<file path="config.mk">
export PLATFORM = ihp-sg13g2
export DESIGN_NAME = f_fetch_fd
export DESIGN_NICKNAME = d
export VERILOG_FILES = /design/src/rtl/f_fetch_fd.sv
export SDC_FILE = /design/constraint.sdc
export NUM_CORES = 1
export LEC_CHECK = 0
export ABC_CLOCK_PERIOD_IN_PS = 1000
export BUFFER_PORTS_ARGS = -buffer_cell sg13g2_buf_2
export CAP_MARGIN = 5
export CORE_ASPECT_RATIO = 1.5
export CORE_MARGIN = 30
export CORE_UTILIZATION = 30
export DETAILED_ROUTE_END_ITERATION = 8
export GPL_TIMING_DRIVEN = 0
export SETUP_SLACK_MARGIN = 0.15
export SYNTH_ARGS = -nofsm -noshare
export SYNTH_HDL_FRONTEND = slang
export SYNTH_SLANG_ARGS = --single-unit
</file>
<file path="constraint.sdc">
create_clock -name clk -period 1 [get_ports clk]
set_input_delay 0.1 -clock clk [delete_from_list [all_inputs] [get_ports clk]]
set_output_delay 0.1 -clock clk [all_outputs]
set_load 0.01 [all_outputs]
</file>
<file path="src/rtl/f_fetch_fd.sv">
// -----------------------------------------------------------------------------
// f_fetch_fd
//
// Fetch stage plus F/D pipeline register of the five-stage MIPS pipeline.
//
// This block holds the architectural fetch PC and presents it to the external
// instruction memory. On every unstalled cycle it loads the next PC computed by
// the D-stage next-PC logic. The fetched word, its PC and an address-error flag
// are captured into the F/D register.
//
// An address error does not redirect the pipeline. The error is carried
// downstream as D_adel, together with a nop payload.
//
// Ports:
//   clk           pipeline clock; all state changes on the rising edge
//   reset         synchronous, active-high reset
//   stall         hazard-unit stall; freezes the PC and the F/D register
//   npc           next PC from the D-stage next-PC logic
//   i_inst_rdata  instruction word at i_inst_addr (combinational read)
//   i_inst_addr   instruction memory address (always equal to F_pc)
//   F_pc          current fetch PC
//   F_adel        fetch address error for F_pc (combinational)
//   D_pc          PC of the instruction held in F/D
//   D_instr       instruction held in F/D (nop when D_adel is set)
//   D_valid       F/D holds a fetched instruction, not a reset bubble
//   D_adel        address-error flag accompanying D_instr
// -----------------------------------------------------------------------------
module f_fetch_fd #(
    parameter logic [31:0] RESET_PC = 32'h0000_3000,
    parameter logic [31:0] IM_BASE  = 32'h0000_3000,
    parameter logic [31:0] IM_TOP   = 32'h0000_6FFC
) (
    input  logic        clk,
    input  logic        reset,
    input  logic        stall,
    input  logic [31:0] npc,
    input  logic [31:0] i_inst_rdata,
    output logic [31:0] i_inst_addr,
    output logic [31:0] F_pc,
    output logic        F_adel,
    output logic [31:0] D_pc,
    output logic [31:0] D_instr,
    output logic        D_valid,
    output logic        D_adel
);

    localparam logic [31:0] NOP = 32'h0000_0000;

    logic [31:0] pc_q,      pc_d;
    logic [31:0] d_pc_q,    d_pc_d;
    logic [31:0] d_instr_q, d_instr_d;
    logic        d_valid_q, d_valid_d;
    logic        d_adel_q,  d_adel_d;
    logic        f_adel;

    // Misaligned addresses, and addresses outside the instruction window, raise
    // an address error. The compares are unsigned, so a PC that wraps to 0
    // lands below IM_BASE and is flagged.
    assign f_adel = (pc_q[1:0] != 2'b00) | (pc_q < IM_BASE) | (pc_q > IM_TOP);

    always_comb begin
        // NOTE: every always_comb output gets a default first, so that no path
        // through the block leaves a signal unassigned and infers a latch.
        pc_d      = pc_q;
        d_pc_d    = d_pc_q;
        d_instr_d = d_instr_q;
        d_valid_d = d_valid_q;
        d_adel_d  = d_adel_q;

        // A stall keeps the defaults, so the PC and all F/D fields hold.
        // An illegal npc is loaded unchanged; no clamping is applied.
        if (!stall) begin
            pc_d      = npc;
            d_pc_d    = pc_q;
            d_instr_d = f_adel ? NOP : i_inst_rdata;
            d_valid_d = 1'b1;
            d_adel_d  = f_adel;
        end
    end

    always_ff @(posedge clk) begin
        // NOTE: state registers use non-blocking assignments, so every flop
        // samples the values from before the edge. Reset is synchronous and
        // takes priority over stall.
        if (reset) begin
            pc_q      <= RESET_PC;
            d_pc_q    <= 32'h0;
            d_instr_q <= NOP;
            d_valid_q <= 1'b0;
            d_adel_q  <= 1'b0;
        end else begin
            pc_q      <= pc_d;
            d_pc_q    <= d_pc_d;
            d_instr_q <= d_instr_d;
            d_valid_q <= d_valid_d;
            d_adel_q  <= d_adel_d;
        end
    end

    assign i_inst_addr = pc_q;
    assign F_pc        = pc_q;
    assign F_adel      = f_adel;
    assign D_pc        = d_pc_q;
    assign D_instr     = d_instr_q;
    assign D_valid     = d_valid_q;
    assign D_adel      = d_adel_q;

endmodule

</file>
<file path="ihp-sg13g2_excerpts/config.mk">
# From ihp-sg13g2/config.mk (excerpt)
# A value set with ?= is a default, which the design's own settings replace.
export DONT_USE_CELLS += \
sg13g2_lgcp_1 \
sg13g2_sighold \
sg13g2_slgcp_1 \
sg13g2_dfrbp_2
export IO_PLACER_V ?= Metal2
export IO_PLACER_H ?= Metal3
export MIN_ROUTING_LAYER    ?= Metal2
export MAX_ROUTING_LAYER    ?= Metal5
</file>
<file path="ihp-sg13g2_excerpts/tech.lef">
# From ihp-sg13g2/lef/sg13g2_tech.lef (excerpt)
LAYER Metal2
  TYPE ROUTING ;
  DIRECTION VERTICAL ;
  PITCH 0.48 ;
  WIDTH 0.20 ;
END Metal2
LAYER Metal3
  TYPE ROUTING ;
  DIRECTION HORIZONTAL ;
  PITCH 0.42 ;
  WIDTH 0.20 ;
END Metal3
LAYER Metal4
  TYPE ROUTING ;
  DIRECTION VERTICAL ;
  PITCH 0.48 ;
  WIDTH 0.20 ;
END Metal4
LAYER Metal5
  TYPE ROUTING ;
  DIRECTION HORIZONTAL ;
  PITCH 0.42 ;
  WIDTH 0.20 ;
END Metal5
# From ihp-sg13g2/lef/sg13g2_stdcell.lef (excerpt)
SITE CoreSite
  CLASS CORE ;
  SIZE 0.48 BY 3.78 ;
END CoreSite
</file>
<file path="ihp-sg13g2_excerpts/setRC.tcl">
# From ihp-sg13g2/setRC.tcl (excerpt)
# kohm/um and pF/um, for estimates until the routed wires are extracted.
set_layer_rc -layer Metal2 -resistance 2.53519E-03 -capacitance 1.69121E-04
set_layer_rc -layer Metal3 -resistance 1.54329E-03 -capacitance 1.82832E-04
set_layer_rc -layer Metal4 -resistance 6.31424E-04 -capacitance 1.66454E-04
set_layer_rc -layer Metal5 -resistance 6.84051E-04 -capacitance 8.57431E-05
set_wire_rc -signal -resistance 2.07259E-03 -capacitance 1.73072E-04
set_wire_rc -clock -resistance 2.48603E-03 -capacitance 1.44812E-04
</file>
<file path="ihp-sg13g2_excerpts/cells.lib">
/* Excerpt of the cell library that the flow read, with its values unchanged. Cells: for some kinds
   of gate, the type with the most total area after synthesis of the first run. Some cells of the
   worst setup path after synthesis of the first run are included. Some of that path's arcs have
   their delay table, in full. Other cells, attributes and tables are omitted. */
/* ihp-sg13g2/lib/sg13g2_stdcell_typ_1p20V_25C.lib */
library (sg13g2_stdcell_typ_1p20V_25C) {
  delay_model : table_lookup;
  capacitive_load_unit (1,pf);
  leakage_power_unit : "1pW";
  time_unit : "1ns";
  voltage_unit : "1V";
  nom_temperature : 25;
  nom_voltage : 1.2;
  operating_conditions (sg13g2_stdcell_typ_1p20V_25C) {
    process : 1;
    temperature : 25;
    voltage : 1.2;
  }
  lu_table_template (TIMING_DELAY_7x7ds1) {
    variable_1 : input_net_transition;
    variable_2 : total_output_net_capacitance;
  }
  cell (sg13g2_a21oi_1) {
    area : 9.072;
    cell_leakage_power : 114.477;
    pin (Y) {
      direction : "output";
      function : "!((A1*A2)+B1)";
    }
    pin (A1) {
      direction : "input";
      capacitance : 0.00301392;
    }
    pin (A2) {
      direction : "input";
      capacitance : 0.00304949;
    }
    pin (B1) {
      direction : "input";
      capacitance : 0.00287829;
    }
  }
  cell (sg13g2_buf_8) {
    area : 23.5872;
    cell_leakage_power : 692.69;
    pin (X) {
      direction : "output";
      function : "A";
      timing () {
        related_pin : "A";
        timing_sense : positive_unate;
        timing_type : combinational;
        cell_rise (TIMING_DELAY_7x7ds1) {
          index_1 ("0.0186, 0.0966, 0.174, 0.3294, 0.6408, 1.263, 2.5074");
          index_2 ("0.001, 0.1872, 0.312, 0.5184, 0.864, 1.44, 2.4");
          values ( \
            "0.0558704, 0.128711, 0.172578, 0.244419, 0.365035, 0.565099, 0.898737", \
            "0.0936785, 0.167695, 0.211413, 0.283443, 0.403843, 0.604508, 0.938082", \
            "0.118276, 0.194256, 0.23788, 0.309986, 0.430223, 0.630608, 0.964049", \
            "0.153844, 0.234287, 0.277558, 0.348997, 0.468887, 0.668695, 1.00243", \
            "0.202884, 0.292883, 0.335451, 0.406911, 0.526009, 0.725633, 1.05896", \
            "0.269509, 0.377137, 0.419155, 0.489546, 0.608051, 0.806617, 1.13888", \
            "0.359444, 0.487487, 0.536873, 0.606497, 0.725066, 0.923544, 1.25452" \
          );
        }
      }
    }
    pin (A) {
      direction : "input";
      capacitance : 0.00856578;
    }
  }
  cell (sg13g2_dfrbpq_1) {
    area : 48.9888;
    cell_leakage_power : 510.516;
    pin (Q) {
      direction : "output";
      function : "IQ";
    }
    pin (CLK) {
      direction : "input";
      capacitance : 0.00276968;
    }
    pin (D) {
      direction : "input";
      capacitance : 0.00141962;
    }
    pin (RESET_B) {
      direction : "input";
      capacitance : 0.00508666;
    }
    ff (IQ,IQN) {
      clear : "RESET_B'";
      clocked_on : "CLK";
      next_state : "D";
    }
  }
  cell (sg13g2_nand2_1) {
    area : 7.2576;
    cell_leakage_power : 81.2456;
    pin (Y) {
      direction : "output";
      function : "!(A*B)";
    }
    pin (A) {
      direction : "input";
      capacitance : 0.00288593;
    }
    pin (B) {
      direction : "input";
      capacitance : 0.00297812;
    }
  }
  cell (sg13g2_nor2b_1) {
    area : 9.072;
    cell_leakage_power : 130.258;
    pin (Y) {
      direction : "output";
      function : "!(A+!B_N)";
    }
    pin (A) {
      direction : "input";
      capacitance : 0.00292348;
    }
    pin (B_N) {
      direction : "input";
      capacitance : 0.00226593;
    }
  }
  cell (sg13g2_xnor2_1) {
    area : 14.5152;
    pin (Y) {
      direction : "output";
      function : "!(A^B)";
      timing () {
        related_pin : "B";
        timing_sense : non_unate;
        timing_type : combinational;
        cell_rise (TIMING_DELAY_7x7ds1) {
          index_1 ("0.0186, 0.0966, 0.174, 0.3294, 0.6408, 1.263, 2.5074");
          index_2 ("0.001, 0.0234, 0.039, 0.0648, 0.108, 0.18, 0.3");
          values ( \
            "0.04714, 0.18021, 0.270233, 0.418857, 0.667403, 1.08137, 1.77114", \
            "0.0754391, 0.216223, 0.306536, 0.455278, 0.70431, 1.11826, 1.80917", \
            "0.0931871, 0.250497, 0.341779, 0.490536, 0.739384, 1.15429, 1.84316", \
            "0.117208, 0.310498, 0.410206, 0.56315, 0.812356, 1.22616, 1.91621", \
            "0.149833, 0.402467, 0.524303, 0.697577, 0.959387, 1.37655, 2.06584", \
            "0.191337, 0.52849, 0.685582, 0.903255, 1.20989, 1.66133, 2.36013", \
            "0.243792, 0.692733, 0.905899, 1.19166, 1.58563, 2.13011, 2.91259" \
          );
        }
      }
    }
    pin (A) {
      direction : "input";
      capacitance : 0.00562179;
    }
    pin (B) {
      direction : "input";
      capacitance : 0.00508831;
    }
  }
}
</file>
# Word-level counts from Yosys, hierarchy flattened
# Index checks and enable logic that the tools add are counted.
[totals] input_bits=67 reg_bits=98 latchBits=0 ramBits=0 wordCells=11 output_inout_bits=131 mem_count=0 rom_bits=0
[classes] n_mul=0 mux=1 n_addsub=0 n_div=0 n_reduce_logical=1 n_lt_le_gt_ge=2 n_shift=0 n_bitwise=2 eq_ne=0
[op_table] operator="greater-than comparator 32 x 15 -> 1 bit, second input constant" count=1
[op_table] operator="less-than comparator 32 x 14 -> 1 bit, second input constant" count=1
[op_table] operator="two-way mux 32 bit" count=1
[op_table] operator="bitwise OR 1 bit" count=2
[op_table] operator="nonzero test 2 bit" count=1

# Depth between registers and ports, before layout
# Gate-level depths: netlist of the first run.
[logic_depth] ltp_word=4 mapped_depth=6 ltp_nobuf=4

# Least setup slack after synthesis of the first run
# Ideal clock, no wire load.
[synth_timing] path_kind="register to register" from="register pc_q[13], in the netlist F_pc[13]" to="register d_instr_q[28], in the netlist D_instr[28]" path_slack_ps=-40 period_less_slack_ps=1040 path_stages_with_launch=6 path_buffers=1 required_time_ps=874 arrival_ps=914 cell_sequence="dfrbpq_1 -> nand2_2 -> xnor2_1 -> buf_8 -> nand4_1 -> a21oi_1"
[synth_between] elab_chain_cells=4
[synth_lines] element="start: declaration" line="49" rtl="logic [31:0] pc_q, pc_d;"
[synth_lines] element="start signal: assignment" line="92" rtl="pc_q <= pc_d;"
[synth_lines] element="less-than comparator 32 x 14 -> 1 bit" line="59" rtl="assign f_adel = (pc_q[1:0] != 2'b00) | (pc_q < IM_BASE) | (pc_q > IM_TOP);"
[synth_lines] element="bitwise OR 1 bit" line="59"
[synth_lines] element="bitwise OR 1 bit (*)" line="59"
[synth_lines] element="two-way mux 32 bit (*)" line="75" rtl="d_instr_d = f_adel ? NOP : i_inst_rdata;"
[synth_lines] element="end signal: assignment" line="94" rtl="d_instr_q <= d_instr_d;"
[synth_lines] element="end: declaration" line="51" rtl="logic [31:0] d_instr_q, d_instr_d;"
# Mark *: on every way between the ends. The rest lies on a longest branch, timed or not.
# A chain may end at the register's enable or synchronous reset.

# Worst setup path in the final report of the first run
[layout_timing] from="register pc_q[20], in the netlist F_pc[20]" to="output F_adel"
[layout_between] elab_chain_cells=3
[layout_lines] element="less-than comparator 32 x 14 -> 1 bit" line="59"
[layout_lines] element="bitwise OR 1 bit" line="59"
[layout_lines] element="bitwise OR 1 bit (*)" line="59"
[layout_lines] element="end: declaration" line="40" rtl="output logic F_adel,"
# Marked as above.

# The excerpt's cells in the synthesized netlist of the first run
[synth_cell_usage] lib_cell="dfrbpq_1" count=98 area_um2=4800.9
[synth_cell_usage] lib_cell="nand2_1" count=156 area_um2=1132.2
[synth_cell_usage] lib_cell="a21oi_1" count=96 area_um2=870.9
[synth_cell_usage] lib_cell="buf_8" count=21 area_um2=495.3
[synth_cell_usage] lib_cell="nor2b_1" count=32 area_um2=290.3
[synth_cell_usage] lib_cell="xnor2_1" count=1 area_um2=14.5
[synth_cell_usage] lib_cell="types not in the excerpt (18)" count=105 area_um2=972.5
[synth_cell_usage] lib_cell="total" count=509 area_um2=8576.7

# Slew, load and delay along the worst setup path after synthesis of the first run
# Ideal clock, no wire load.
[synth_launch] path_kind="register to register" launch_clock_arrival_ns=0.0000
[synth_arcs] lib_cell="dfrbpq_1" arc="CLK to Q" edges="rise to rise" in_slew_ns=0.0000 fanout=5 load_pF=0.0243 arc_delay_ns=0.2148
[synth_arcs] lib_cell="nand2_2" arc="B to Y" edges="rise to fall" in_slew_ns=0.1066 fanout=1 load_pF=0.0051 arc_delay_ns=0.0693
[synth_arcs] lib_cell="xnor2_1" arc="B to Y" edges="fall to rise" in_slew_ns=0.0434 fanout=7 load_pF=0.0387 arc_delay_ns=0.2798
[synth_arcs] lib_cell="buf_8" arc="A to X" edges="rise to rise" in_slew_ns=0.3430 fanout=10 load_pF=0.0314 arc_delay_ns=0.1692
[synth_arcs] lib_cell="nand4_1" arc="C to Y" edges="rise to fall" in_slew_ns=0.0434 fanout=1 load_pF=0.0030 arc_delay_ns=0.1034
[synth_arcs] lib_cell="a21oi_1" arc="A2 to Y" edges="fall to rise" in_slew_ns=0.0734 fanout=1 load_pF=0.0014 arc_delay_ns=0.0772
[synth_capture] arrival_ns=0.9137 required_time_ns=0.8739 path_slack_ns=-0.0398

==> results of run 1 <==
## worst max-delay path: stages (launching register included)
cell and delay (ns):
sg13g2_dfrbpq_2 0.19, sg13g2_nor4_2 0.15, sg13g2_and2_2 0.15, sg13g2_buf_8 0.08
sg13g2_buf_16 0.06, sg13g2_buf_16 0.06, sg13g2_nand3_1 0.09, sg13g2_buf_2 0.11
## registers in the layout (all words and copies together) (netlist names)
register  cells
D_pc         32
D_adel        1
F_pc         32
D_instr      32
D_valid       1
## timing repair
item / CTS / global route
hold buffers: 32 / 0
pin swaps: 27 / 23
setup buffers: 18 / 7
setup endpoints to repair: 96 / 74
hold endpoints to repair: 32 / 0
resized for setup: 58 / 43
## through the flow
step | hold WS (ns) | cell area [µm²]
5_1_grt | 0.0168 | 13600
3_5_place_dp | 0.281 | 11400
4_1_cts | 0.00938 | 13300
2_1_floorplan | 0.210 | 9310
6_report | 0.0299 | 13600
3_3_place_gp | 0.280 | 11100
## cells in the final DEF, fill, tap and decap left out, types with 2 or more instances in the layout
| cell | netlist | routed |
|---|---|---|
| sg13g2_buf_2 | 8 | 212 |
| sg13g2_nand2_1 | 156 | 156 |
| sg13g2_tiehi | 1 | 98 |
| sg13g2_a21oi_1 | 96 | 96 |
| sg13g2_dfrbpq_1 | 98 | 75 |
| sg13g2_buf_1 | 43 | 70 |
| sg13g2_buf_8 | 21 | 40 |
| sg13g2_nand4_1 | 33 | 33 |
| sg13g2_nor2b_1 | 32 | 32 |
| sg13g2_dlygate4sd3_1 | 0 | 31 |
| sg13g2_dfrbpq_2 | 0 | 23 |
| sg13g2_buf_16 | 0 | 23 |
| sg13g2_inv_1 | 2 | 16 |
| sg13g2_buf_4 | 1 | 5 |
| sg13g2_nor4_2 | 0 | 4 |
| sg13g2_dlygate4sd2_1 | 1 | 2 |
| sg13g2_or2_1 | 2 | 2 |
## worst paths after layout
check / startpoint / end / slack, ns / cells after the start
hold / removal: reset / D_pc[10] / 0.03 / 3
setup / recovery: F_pc[20] / F_adel / -0.30 / 7
setup reg to reg: F_pc[20] / D_instr[21] / -0.29 / 10
hold reg to reg: D_pc[3] / D_pc[3] / 0.30 / 2
## power breakdown
part	total (mW)	internal, mW	switching (mW)
clock network	3.71	2.44	1.27
registers	5.53	5.46	0.0705
logic	1.36	0.775	0.590
## cells by family (layout without fill, tap and decap cells)
family          count (synthesis)  in the layout  share of synthesized area [%]
mux                             2              2                          0.444
other cells                     1             98                         0.0846
simple gates                  233            233                           22.2
buf+inv                        78            401                           11.0
xor+xnor                        1              1                          0.169
flops                          98             98                           56.0
compound gates                 96             96                           10.2
## layout make-up
| cell class | instances | area [µm²] |
|---|---|---|
| fill | 1664 | 14600 |
| inverter | 3 | 18.1 |
| tie | 98 | 711 |
| clock buffer | 17 | 749 |
| clock inverter | 14 | 76.2 |
| timing repair buffer | 292 | 3290 |
| buffer | 75 | 998 |
| sequential | 98 | 4840 |
| multi-input combinational | 332 | 2870 |
## routing by layer
layer	vias up	GRT usage (%)
Metal5	-	0
Metal4	0	0.132
Metal3	64	9.70
Metal2	2114	18.6
Metal1	2475	-
==> run_summary.xml, run 1 <==
<?xml version="1.0" encoding="UTF-8"?>
<metrics>
  <group name="global_routing">
    <metric name="first_global_vias" unit="">4807</metric>
    <metric name="grt_max_degree" unit="">17</metric>
    <metric name="grt_antenna_before_repair" unit="">0</metric>
    <metric name="wire_length_of_the_first_global_routing_pass" unit="µm">39000</metric>
    <metric name="total_global_routing_track_utilization" unit="%">6.89</metric>
    <metric name="global_route.overflow_total" unit="">0</metric>
  </group>
  <group name="setup_path">
    <metric name="critical_path.startpoint_type" unit="">flop</metric>
    <metric name="crit_required" unit="ns">0.90</metric>
    <metric name="critPathKind" unit="">reg2out</metric>
    <metric name="cp_max_fo" unit="">3</metric>
    <metric name="arrival" unit="ns">1.20</metric>
    <metric name="critPathCaptureType" unit="">output pin</metric>
  </group>
  <group name="clocking">
    <metric name="worstSkewPairLatency" unit="ns">0.30</metric>
    <metric name="clock-root-buffer" unit="">sg13g2_buf_8</metric>
    <metric name="numCtsBuffers" unit="">17</metric>
    <metric name="cts_htree_levels" unit="">4</metric>
    <metric name="clockBufferDepth" unit="">2</metric>
    <metric name="cts.sinks" unit="">98</metric>
    <metric name="clock_transition_at_the_registers_of_the_reported_paths" unit="ns">0.03</metric>
    <metric name="cts_tree" unit="">built</metric>
  </group>
  <group name="place">
    <metric name="hpwl" unit="µm">21600</metric>
    <metric name="numPortBuffers" unit="">195</metric>
    <metric name="routabilityCongestion" unit="">0.563</metric>
    <metric name="dpl_worst_slack" unit="ns">-0.578</metric>
    <metric name="dpl.cell_count" unit="">841</metric>
  </group>
  <group name="detailed_routing">
    <metric name="firstDrtPassIters" unit="">6</metric>
    <metric name="finalWirelength" unit="µm">27300</metric>
    <metric name="metal4WireLength" unit="µm">425</metric>
    <metric name="wl_metal3" unit="µm">10800</metric>
    <metric name="wirelength_metal2" unit="µm">16000</metric>
    <metric name="post_drt_wl_per_cell" unit="µm">29.4</metric>
    <metric name="drc_viols" unit="">0</metric>
    <metric name="detailedRoute.firstIterationViolations" unit="">234</metric>
    <metric name="via_per_inst" unit="">5.01</metric>
    <metric name="antenna_left" unit="">0</metric>
    <metric name="detailroute.via_count" unit="">4653</metric>
    <metric name="top_sig_layer" unit="">Metal4</metric>
  </group>
  <group name="timing">
    <metric name="fmaxAchievable" unit="MHz">769</metric>
    <metric name="worst_slew_margin_rel" unit="%">91.5</metric>
    <metric name="clock_skew" unit="ns">0.00855</metric>
    <metric name="min_period_over_period" unit="%">130</metric>
    <metric name="max_transition_viols_final" unit="">0</metric>
    <metric name="postLayoutSetupSlackWorst" unit="ns">-0.301</metric>
    <metric name="finalSetupViolCount" unit="">34</metric>
    <metric name="pins_over_their_fanout_limit" unit="">1</metric>
    <metric name="tightest_slew" unit="ns">0.212</metric>
    <metric name="final_hold_viol_count" unit="">0</metric>
    <metric name="setup_total_negative_slack" unit="ns">-7.62</metric>
    <metric name="finalWorstPathRequiredPeriod" unit="ns">1.30</metric>
    <metric name="grt_setup_unrepaired" unit="">yes</metric>
  </group>
  <group name="logic_synthesis">
    <metric name="yosysTopAreaCell" unit="">sg13g2_dfrbpq_1</metric>
    <metric name="postSynthCellCount" unit="">509</metric>
    <metric name="yosysTopAreaCellShare" unit="%">56.0</metric>
    <metric name="synth_area_leaders" unit="">sg13g2_dfrbpq_1, sg13g2_nand2_1, sg13g2_a21oi_1</metric>
    <metric name="yosysMostFrequentCell" unit="">sg13g2_nand2_1</metric>
    <metric name="syn-cell-area" unit="mm²">0.00858</metric>
    <metric name="synth_seq_area_share" unit="%">56.0</metric>
    <metric name="yosys.cell_types.count" unit="">24</metric>
    <metric name="ys_warn_count" unit="">1</metric>
    <metric name="postSynth.topFlopCell" unit="">sg13g2_dfrbpq_1</metric>
    <metric name="postSynthRegisterBits" unit="">98</metric>
    <metric name="post_synth_most_frequent_cells" unit="">sg13g2_nand2_1, sg13g2_dfrbpq_1, sg13g2_a21oi_1, sg13g2_buf_1, sg13g2_nand4_1</metric>
    <metric name="syn-mean-instance-area" unit="µm²">16.9</metric>
  </group>
  <group name="layout">
    <metric name="finalNonFillerCells" unit="">929</metric>
    <metric name="synthToLayoutAreaGrowth" unit="%">58.1</metric>
    <metric name="fin_nets" unit="">984</metric>
    <metric name="drive_gt1_share" unit="%">33.5</metric>
    <metric name="final_core_utilization" unit="%">48.2</metric>
    <metric name="antenna-diode-count" unit="">0</metric>
  </group>
  <group name="die">
    <metric name="die-area" unit="mm²">0.0529</metric>
    <metric name="ioPinCount" unit="">198</metric>
    <metric name="n_tap_cell" unit="">0</metric>
    <metric name="die_h" unit="µm">267</metric>
    <metric name="floorplan.core_area" unit="mm²">0.0281</metric>
    <metric name="placement_rows" unit="">54</metric>
    <metric name="initial_util" unit="%">30.5</metric>
    <metric name="die_x" unit="µm">198</metric>
  </group>
  <group name="run_status">
    <metric name="failed_checks" unit="">max-fanout violations, negative setup slack</metric>
    <metric name="status" unit="">finished, violations left</metric>
  </group>
  <group name="pwr">
    <metric name="p_leak" unit="nW">1010</metric>
    <metric name="power" unit="mW">10.6</metric>
    <metric name="pwr_density_cell" unit="mW/mm²">782</metric>
    <metric name="ir_drop" unit="mV">14.1</metric>
  </group>
  <group name="hold_path">
    <metric name="worstHoldPathType" unit="">in2reg</metric>
  </group>
  <group name="flow_run">
    <metric name="drv_cap" unit="">0</metric>
  </group>
</metrics>
Note: power is estimated with default switching activity, not from simulation.
==> run 2, diff against run 1 <==
--- a/config.mk
+++ b/config.mk
@@ -13,7 +13,7 @@
 export CORE_UTILIZATION = 30
 export DETAILED_ROUTE_END_ITERATION = 8
 export GPL_TIMING_DRIVEN = 0
-export SETUP_SLACK_MARGIN = 0.15
+export SETUP_SLACK_MARGIN = 0.4
 export SYNTH_ARGS = -nofsm -noshare
 export SYNTH_HDL_FRONTEND = slang
 export SYNTH_SLANG_ARGS = --single-unit
==> run_summary.xml, run 2 (same netlist as run 1, synthesis figures left out) <==
<?xml version="1.0" encoding="UTF-8"?>
<metrics>
  <group name="die">
    <metric name="ioPinCount" unit="">198</metric>
    <metric name="n_tap_cell" unit="">0</metric>
    <metric name="die_h" unit="µm">267</metric>
    <metric name="initial_util" unit="%">30.5</metric>
    <metric name="placement_rows" unit="">54</metric>
    <metric name="floorplan.core_area" unit="mm²">0.0281</metric>
    <metric name="die-area" unit="mm²">0.0529</metric>
    <metric name="die_x" unit="µm">198</metric>
  </group>
  <group name="timing">
    <metric name="finalSetupViolCount" unit="">34</metric>
    <metric name="pins_over_their_fanout_limit" unit="">1</metric>
    <metric name="tightest_slew" unit="ns">0.248</metric>
    <metric name="fmaxAchievable" unit="MHz">772</metric>
    <metric name="grt_setup_unrepaired" unit="">yes</metric>
    <metric name="max_transition_viols_final" unit="">0</metric>
    <metric name="min_period_over_period" unit="%">130</metric>
    <metric name="final_hold_viol_count" unit="">0</metric>
    <metric name="finalWorstPathRequiredPeriod" unit="ns">1.30</metric>
    <metric name="postLayoutSetupSlackWorst" unit="ns">-0.296</metric>
    <metric name="clock_skew" unit="ns">0.00774</metric>
    <metric name="worst_slew_margin_rel" unit="%">90.1</metric>
  </group>
  <group name="layout">
    <metric name="drive_gt1_share" unit="%">40.3</metric>
    <metric name="layout.cells.most_common" unit="">sg13g2_buf_2</metric>
    <metric name="antenna-diode-count" unit="">0</metric>
    <metric name="final_design_area_no_fill" unit="mm²">0.0160</metric>
    <metric name="synthToLayoutAreaGrowth" unit="%">86.6</metric>
    <metric name="most-common-layout-cells" unit="">sg13g2_buf_2, sg13g2_buf_1, sg13g2_nand2_1</metric>
    <metric name="fin_nets" unit="">1099</metric>
  </group>
  <group name="setup_path">
    <metric name="critPathKind" unit="">reg2out</metric>
    <metric name="timing.reg2reg.worst_path_depth" unit="">9</metric>
    <metric name="critical_path.startpoint_type" unit="">flop</metric>
    <metric name="arrival" unit="ns">1.20</metric>
    <metric name="crit_required" unit="ns">0.90</metric>
    <metric name="critPathCaptureType" unit="">output pin</metric>
    <metric name="cp_max_fo" unit="">2</metric>
  </group>
  <group name="detailed_routing">
    <metric name="firstDrtPassIters" unit="">4</metric>
    <metric name="detailroute.via_count" unit="">5128</metric>
    <metric name="drc_viols" unit="">0</metric>
    <metric name="detailedRoute.firstIterationViolations" unit="">306</metric>
    <metric name="post_drt_wl_per_cell" unit="µm">28.2</metric>
    <metric name="antenna_left" unit="">0</metric>
    <metric name="finalWirelength" unit="µm">29400</metric>
    <metric name="via_per_inst" unit="">4.91</metric>
  </group>
  <group name="run_status">
    <metric name="status" unit="">finished, violations left</metric>
    <metric name="failed_checks" unit="">max-fanout violations, negative setup slack</metric>
  </group>
  <group name="pwr">
    <metric name="p_leak" unit="nW">927</metric>
    <metric name="comb_power_share" unit="%">15.3</metric>
    <metric name="pwr_density_cell" unit="mW/mm²">684</metric>
    <metric name="power" unit="mW">10.9</metric>
    <metric name="clock_power_share" unit="%">34.0</metric>
    <metric name="p_seq_share" unit="%">50.6</metric>
    <metric name="ir_drop" unit="mV">19.8</metric>
    <metric name="sw_frac_of_total" unit="%">18.3</metric>
    <metric name="power_report.internal_total" unit="mW">8.94</metric>
    <metric name="power.switching" unit="mW">2.00</metric>
  </group>
  <group name="place">
    <metric name="hpwl" unit="µm">21200</metric>
    <metric name="routabilityCongestion" unit="">0.554</metric>
    <metric name="numPortBuffers" unit="">195</metric>
    <metric name="placedInstanceArea" unit="mm²">0.0116</metric>
  </group>
  <group name="global_routing">
    <metric name="global_route.overflow_total" unit="">0</metric>
    <metric name="grt_antenna_before_repair" unit="">0</metric>
    <metric name="grt_max_degree" unit="">17</metric>
    <metric name="wire_length_of_the_first_global_routing_pass" unit="µm">40100</metric>
    <metric name="first_global_vias" unit="">4949</metric>
    <metric name="total_global_routing_track_utilization" unit="%">7.07</metric>
  </group>
  <group name="clocking">
    <metric name="cts.sinks" unit="">98</metric>
    <metric name="numCtsBuffers" unit="">17</metric>
    <metric name="cts_htree_levels" unit="">4</metric>
    <metric name="clockBufferDepth" unit="">2</metric>
    <metric name="worstSkewPairLatency" unit="ns">0.30</metric>
    <metric name="cts_tree" unit="">built</metric>
    <metric name="clock_transition_at_the_registers_of_the_reported_paths" unit="ns">0.03</metric>
    <metric name="clock-root-buffer" unit="">sg13g2_buf_8</metric>
  </group>
  <group name="hold_path">
    <metric name="worst_hold_path.num_cells" unit="">3</metric>
    <metric name="worstHoldPathType" unit="">in2reg</metric>
  </group>
  <group name="flow_run">
    <metric name="drv_cap" unit="">0</metric>
  </group>
</metrics>
run 2: changes by cell type in the layout (fill, tap and decap cells not counted), moves of 7 or more:
| cell | previous run | this run |
|---|---|---|
| sg13g2_buf_1 | 70 | 140 |
| sg13g2_buf_8 | 40 | 110 |
| sg13g2_buf_2 | 212 | 182 |
| sg13g2_dfrbpq_1 | 75 | 49 |
| sg13g2_dfrbpq_2 | 23 | 49 |
| sg13g2_nand2_1 | 156 | 137 |
| sg13g2_nand2_2 | 1 | 20 |
| sg13g2_a21oi_1 | 96 | 78 |
| sg13g2_a21oi_2 | 0 | 18 |
| sg13g2_buf_16 | 23 | 30 |
run 2: final timing paths:
check / from / end / slack [ns]
worst min register to register: D_pc[18] / D_pc[18] / 0.30
worst max-delay path: F_pc[27] / F_adel / -0.30
worst min-delay path: reset / F_pc[30] / 0.008
worst max register to register: F_pc[27] / D_instr[6] / -0.24
run 2: worst max-delay path: stages, from the launching register on:
cell             delay, ns
sg13g2_dfrbpq_2       0.20
sg13g2_nor4_2         0.14
sg13g2_and3_2         0.19
sg13g2_buf_8          0.08
sg13g2_buf_16         0.06
sg13g2_buf_16         0.06
sg13g2_nand3_1        0.07
sg13g2_buf_2          0.10
run 2: layout make-up:
type | count | area, µm²
clock inverter | 14 | 76.2
clock buffer | 18 | 757
inverter | 3 | 45.4
tie | 98 | 711
buffer | 75 | 1200
multi-input combinational | 332 | 3050
fill | 1497 | 12100
timing repair buffer | 407 | 5280
sequential | 98 | 4890
run 2: timing repair:
item / 4_1_cts / 5_1_grt
endpoints found under the hold margin: 31 / 1
hold buffers: 32 / 1
resized for setup: 136 / 139
setup endpoints to repair: 228 / 185
setup buffers: 78 / 61
pin swaps: 12 / 58
run 2: metal layers:
| metal | global-route usage, % | vias up | routed length, µm |
|---|---|---|---|
| Metal1 | - | 2709 | - |
| Metal2 | 19.9 | 2289 | 17400 |
| Metal3 | 9.30 | 128 | 10700 |
| Metal4 | 0.231 | 2 | 1410 |
| Metal5 | 0 | - | 11 |
run 2: through the flow:
stage	worst slack, ns	hold slack, ns	std cells	setup TNS, ns	utilization (%)
detailed placement	-0.607	0.282	841	-43.65	41.3
CTS	-0.337	0.00295	983	-7.38	51.7
global placement	-0.199	0.280	801	-5.55	40.3
floorplan	0.0278	0.210	606	0	-
global route	-0.391	0.00280	1045	-8.86	56.9
finish	-0.296	0.00792	1045	-6.30	56.9
run 2: power groups by stage:
stage          logic [mW]  registers, mW  clock network [mW]
2_1_floorplan       0.558           5.57                   0
4_1_cts              1.36           5.55                3.81
6_report             1.68           5.54                3.72
3_5_place_dp         1.01           5.57                   0
3_3_place_gp        0.949           5.57                   0
5_1_grt              1.80           5.55                3.96
==> run 3, diff against run 2 <==
--- a/config.mk
+++ b/config.mk
@@ -5,6 +5,7 @@
 export SDC_FILE = /design/constraint.sdc
 export NUM_CORES = 1
 export LEC_CHECK = 0
+export ABC_AREA = 1
 export ABC_CLOCK_PERIOD_IN_PS = 1000
 export BUFFER_PORTS_ARGS = -buffer_cell sg13g2_buf_2
 export CAP_MARGIN = 5
==> run_summary.xml, run 3 <==
<?xml version="1.0" encoding="UTF-8"?>
<metrics>
  <group name="clocking">
    <metric name="clock-root-buffer" unit="">sg13g2_buf_8</metric>
    <metric name="numCtsBuffers" unit="">17</metric>
    <metric name="cts_htree_levels" unit="">4</metric>
    <metric name="clock_transition_at_the_registers_of_the_reported_paths" unit="ns">0.03</metric>
    <metric name="cts.sinks" unit="">98</metric>
    <metric name="clockBufferDepth" unit="">2</metric>
    <metric name="worstSkewPairLatency" unit="ns">0.30</metric>
    <metric name="cts_tree" unit="">built</metric>
  </group>
  <group name="layout">
    <metric name="fin_nets" unit="">1016</metric>
    <metric name="antenna-diode-count" unit="">0</metric>
    <metric name="most-common-layout-cells" unit="">sg13g2_buf_2, sg13g2_buf_1, sg13g2_tiehi</metric>
    <metric name="nFillCells" unit="">1388</metric>
    <metric name="drive_gt1_share" unit="%">45.5</metric>
    <metric name="layout.cells.most_common" unit="">sg13g2_buf_2</metric>
    <metric name="seqCellArea" unit="mm²">0.00491</metric>
    <metric name="synthToLayoutAreaGrowth" unit="%">84.5</metric>
    <metric name="multi_input_area" unit="mm²">0.00269</metric>
  </group>
  <group name="logic_synthesis">
    <metric name="yosys.area_share.xor_xnor" unit="%">0</metric>
    <metric name="muxShareOfSynthArea" unit="%">0</metric>
    <metric name="postSynth.topFlopCell" unit="">sg13g2_dfrbpq_1</metric>
    <metric name="yosysTopAreaCell" unit="">sg13g2_dfrbpq_1</metric>
    <metric name="yosysTopAreaCellShare" unit="%">58.1</metric>
    <metric name="yosysMostFrequentCell" unit="">sg13g2_dfrbpq_1</metric>
    <metric name="post_synth_most_frequent_cells" unit="">sg13g2_dfrbpq_1, sg13g2_o21ai_1, sg13g2_a21oi_1, sg13g2_buf_1, sg13g2_inv_1</metric>
    <metric name="synth_area_leaders" unit="">sg13g2_dfrbpq_1, sg13g2_o21ai_1, sg13g2_a21oi_1</metric>
    <metric name="yosys.cell_types.count" unit="">24</metric>
    <metric name="syn-mean-instance-area" unit="µm²">17.9</metric>
    <metric name="combinational_family_with_the_most_area_after_synthesis" unit="">compound AO/OA/AOI/OAI gates</metric>
    <metric name="synth_compound_area_share" unit="%">17.7</metric>
    <metric name="ys_warn_count" unit="">1</metric>
    <metric name="synth-simple-area-share" unit="%">13.6</metric>
    <metric name="syn-cell-area" unit="mm²">0.00826</metric>
    <metric name="postSynthCellCount" unit="">461</metric>
    <metric name="synth_seq_area_share" unit="%">58.1</metric>
    <metric name="postSynthRegisterBits" unit="">98</metric>
  </group>
  <group name="timing">
    <metric name="max_transition_viols_final" unit="">0</metric>
    <metric name="worst_slew_margin_rel" unit="%">88.8</metric>
    <metric name="final_hold_viol_count" unit="">0</metric>
    <metric name="finalSetupViolCount" unit="">35</metric>
    <metric name="fmaxAchievable" unit="MHz">840</metric>
    <metric name="clock_skew" unit="ns">0.00553</metric>
    <metric name="pins_over_their_fanout_limit" unit="">1</metric>
    <metric name="setup_total_negative_slack" unit="ns">-4.24</metric>
    <metric name="finalWorstPathRequiredPeriod" unit="ns">1.19</metric>
    <metric name="tightest_slew" unit="ns">0.281</metric>
    <metric name="min_period_over_period" unit="%">119</metric>
    <metric name="postLayoutSetupSlackWorst" unit="ns">-0.191</metric>
    <metric name="grt_setup_unrepaired" unit="">yes</metric>
    <metric name="hold-worst-slack" unit="ns">0.0183</metric>
  </group>
  <group name="pwr">
    <metric name="p_leak" unit="nW">909</metric>
    <metric name="clock_power_share" unit="%">33.2</metric>
    <metric name="p_seq_share" unit="%">51.2</metric>
    <metric name="power.switching" unit="mW">2.18</metric>
    <metric name="pwr_density_cell" unit="mW/mm²">736</metric>
    <metric name="sw_frac_of_total" unit="%">19.4</metric>
    <metric name="ir_drop" unit="mV">9.24</metric>
    <metric name="comb_power_share" unit="%">15.6</metric>
    <metric name="power_report.internal_total" unit="mW">9.03</metric>
  </group>
  <group name="setup_path">
    <metric name="critical-path-top-delay-family" unit="">simple AND/OR/NAND/NOR gates</metric>
    <metric name="critPathCaptureType" unit="">output pin</metric>
    <metric name="timing.reg2reg.worst_path_depth" unit="">11</metric>
    <metric name="regToRegEndpoint" unit="">D_instr[19]</metric>
    <metric name="critical_path.startpoint_type" unit="">flop</metric>
    <metric name="arrival" unit="ns">1.09</metric>
    <metric name="crit_required" unit="ns">0.90</metric>
    <metric name="r2r_slack" unit="ns">-0.14</metric>
    <metric name="cp_max_fo" unit="">3</metric>
    <metric name="timing.critical_path.depth" unit="">5</metric>
    <metric name="cpMostUsedCell" unit="">sg13g2_nand4_1</metric>
    <metric name="timing.critical_path.cells" unit="">inv_2, nand4_1, nor2_2, nand4_1, buf_2</metric>
    <metric name="critPathKind" unit="">reg2out</metric>
    <metric name="worst-path-buf-inv" unit="">2</metric>
    <metric name="standard_cell_with_the_maximum_stage_delay_on_the_critical_path" unit="">sg13g2_dfrbpq_2</metric>
    <metric name="worstReg2RegStart" unit="">F_pc[22]</metric>
    <metric name="timing.critical_path.slowest_cell_delay" unit="ns">0.20</metric>
  </group>
  <group name="global_routing">
    <metric name="grt_max_degree" unit="">17</metric>
    <metric name="grt_use_metal4" unit="%">0</metric>
    <metric name="grt_antenna_before_repair" unit="">0</metric>
    <metric name="wire_length_of_the_first_global_routing_pass" unit="µm">39700</metric>
    <metric name="grt.metal2_usage" unit="%">19.2</metric>
    <metric name="total_global_routing_track_utilization" unit="%">7.19</metric>
    <metric name="grt_busiest_layer" unit="">Metal2</metric>
    <metric name="grt_util_metal3" unit="%">10.6</metric>
    <metric name="first_global_vias" unit="">4699</metric>
    <metric name="global_route.overflow_total" unit="">0</metric>
  </group>
  <group name="die">
    <metric name="die_h" unit="µm">263</metric>
    <metric name="initial_util" unit="%">30.6</metric>
    <metric name="placement_rows" unit="">53</metric>
    <metric name="die-area" unit="mm²">0.0514</metric>
    <metric name="n_tap_cell" unit="">0</metric>
    <metric name="floorplan.core_area" unit="mm²">0.0270</metric>
    <metric name="ioPinCount" unit="">198</metric>
    <metric name="die_x" unit="µm">195</metric>
  </group>
  <group name="flow_run">
    <metric name="drv_cap" unit="">0</metric>
  </group>
  <group name="place">
    <metric name="numPortBuffers" unit="">195</metric>
    <metric name="dpl_worst_slack" unit="ns">-0.467</metric>
    <metric name="hpwl" unit="µm">21600</metric>
    <metric name="routabilityCongestion" unit="">0.581</metric>
  </group>
  <group name="detailed_routing">
    <metric name="via_per_inst" unit="">5.22</metric>
    <metric name="detailroute.via_count" unit="">5018</metric>
    <metric name="detailedRoute.firstIterationViolations" unit="">341</metric>
    <metric name="finalWirelength" unit="µm">30800</metric>
    <metric name="firstDrtPassIters" unit="">4</metric>
    <metric name="post_drt_wl_per_cell" unit="µm">32.1</metric>
    <metric name="drc_viols" unit="">0</metric>
    <metric name="antenna_left" unit="">0</metric>
  </group>
  <group name="hold_path">
    <metric name="worst_hold_startpoint" unit="">npc[6]</metric>
    <metric name="worst_hold_path.num_cells" unit="">3</metric>
    <metric name="worstHoldPathType" unit="">in2reg</metric>
    <metric name="hold_path_end" unit="">F_pc[6]</metric>
  </group>
  <group name="run_status">
    <metric name="failed_checks" unit="">max-fanout violations, negative setup slack</metric>
    <metric name="status" unit="">finished, violations left</metric>
  </group>
</metrics>
-- run 3: changes by cell type in the layout (fill, tap and decap cells not counted), sizes merged, moves of 32 or more --
cell,delta
nor3,+33
buf,-40
nand2b,+32
nand2,-149
o21ai,+96
inv,+34
-- run 3: area by class of cell --
cell class,count,area share (%)
timing repair buffer,372,32.9
sequential,98,32.2
multi-input combinational,258,17.7
buffer,67,5.40
clock buffer,17,4.92
tie,98,4.67
inverter,37,1.72
clock inverter,14,0.500
-- run 3: worst max-delay path by stage --
stage	from	endpoint	slack, ns
after CTS	F_pc[25]	F_adel	-0.13
after floorplan	F_pc[25]	D_instr[10]	0.15
after global routing	F_pc[28]	F_adel	-0.24
final	F_pc[28]	F_adel	-0.19
after detailed placement	stall	F_pc[5]	-0.47
after global placement	F_pc[1]	D_instr[2]	0.03
-- run 3: logic make-up (layout without fill, tap and decap cells) --
family / count (synthesis) / count (layout)
AO/OA/AOI/OAI: 161 / 161
buffers and inverters: 104 / 507
flip-flops: 98 / 98
other: 1 / 98
AND/OR/NAND/NOR: 97 / 97
-- run 3: metrics by stage --
step	utilization, %	power, mW	std cells	instance area, µm²
6_report	56.4	11.2	961	15200
5_1_grt	56.4	11.6	961	15200
4_1_cts	51.2	10.9	919	13800
3_5_place_dp	41.1	6.78	788	11100
3_3_place_gp	40.2	6.72	753	10900
2_1_floorplan	-	6.23	558	9080
-- run 3: power groups by stage --
| stage | logic, mW | clock network [mW] | registers [mW] |
|---|---|---|---|
| floorplan | 0.489 | 0 | 5.74 |
| detailed placement | 1.06 | 0 | 5.73 |
| finish | 1.75 | 3.73 | 5.74 |
| global route | 1.87 | 3.95 | 5.75 |
| CTS | 1.42 | 3.80 | 5.70 |
| global placement | 1.00 | 0 | 5.72 |
-- run 3: repair_timing --
action                                  4_1_cts  5_1_grt
resized for setup                           139      122
endpoints found under the hold margin        29        1
setup buffers                                70       41
endpoints found under the setup margin      229      172
hold buffers                                 30        1
pin swaps                                     6       10
gates cloned                                  0        0
-- run 3: worst reg2reg max path: stages (launching register included) --
cell and delay [ns]:
sg13g2_dfrbpq_2 0.20, sg13g2_buf_1 0.09, sg13g2_nor2_2 0.08, sg13g2_nand2_2 0.06, sg13g2_nor2_2 0.07, sg13g2_nand2_2 0.08
sg13g2_nor2_2 0.06, sg13g2_nor2b_2 0.04, sg13g2_buf_8 0.10, sg13g2_buf_16 0.08, sg13g2_buf_16 0.08, sg13g2_nor3_2 0.06
-- run 3: per-layer routing --
layer   vias to the layer above  routed length (µm)
Metal1                     2498                   -
Metal2                     2342               17400
Metal3                      178               12200
Metal4                        0                1250
Metal5                        -                   0
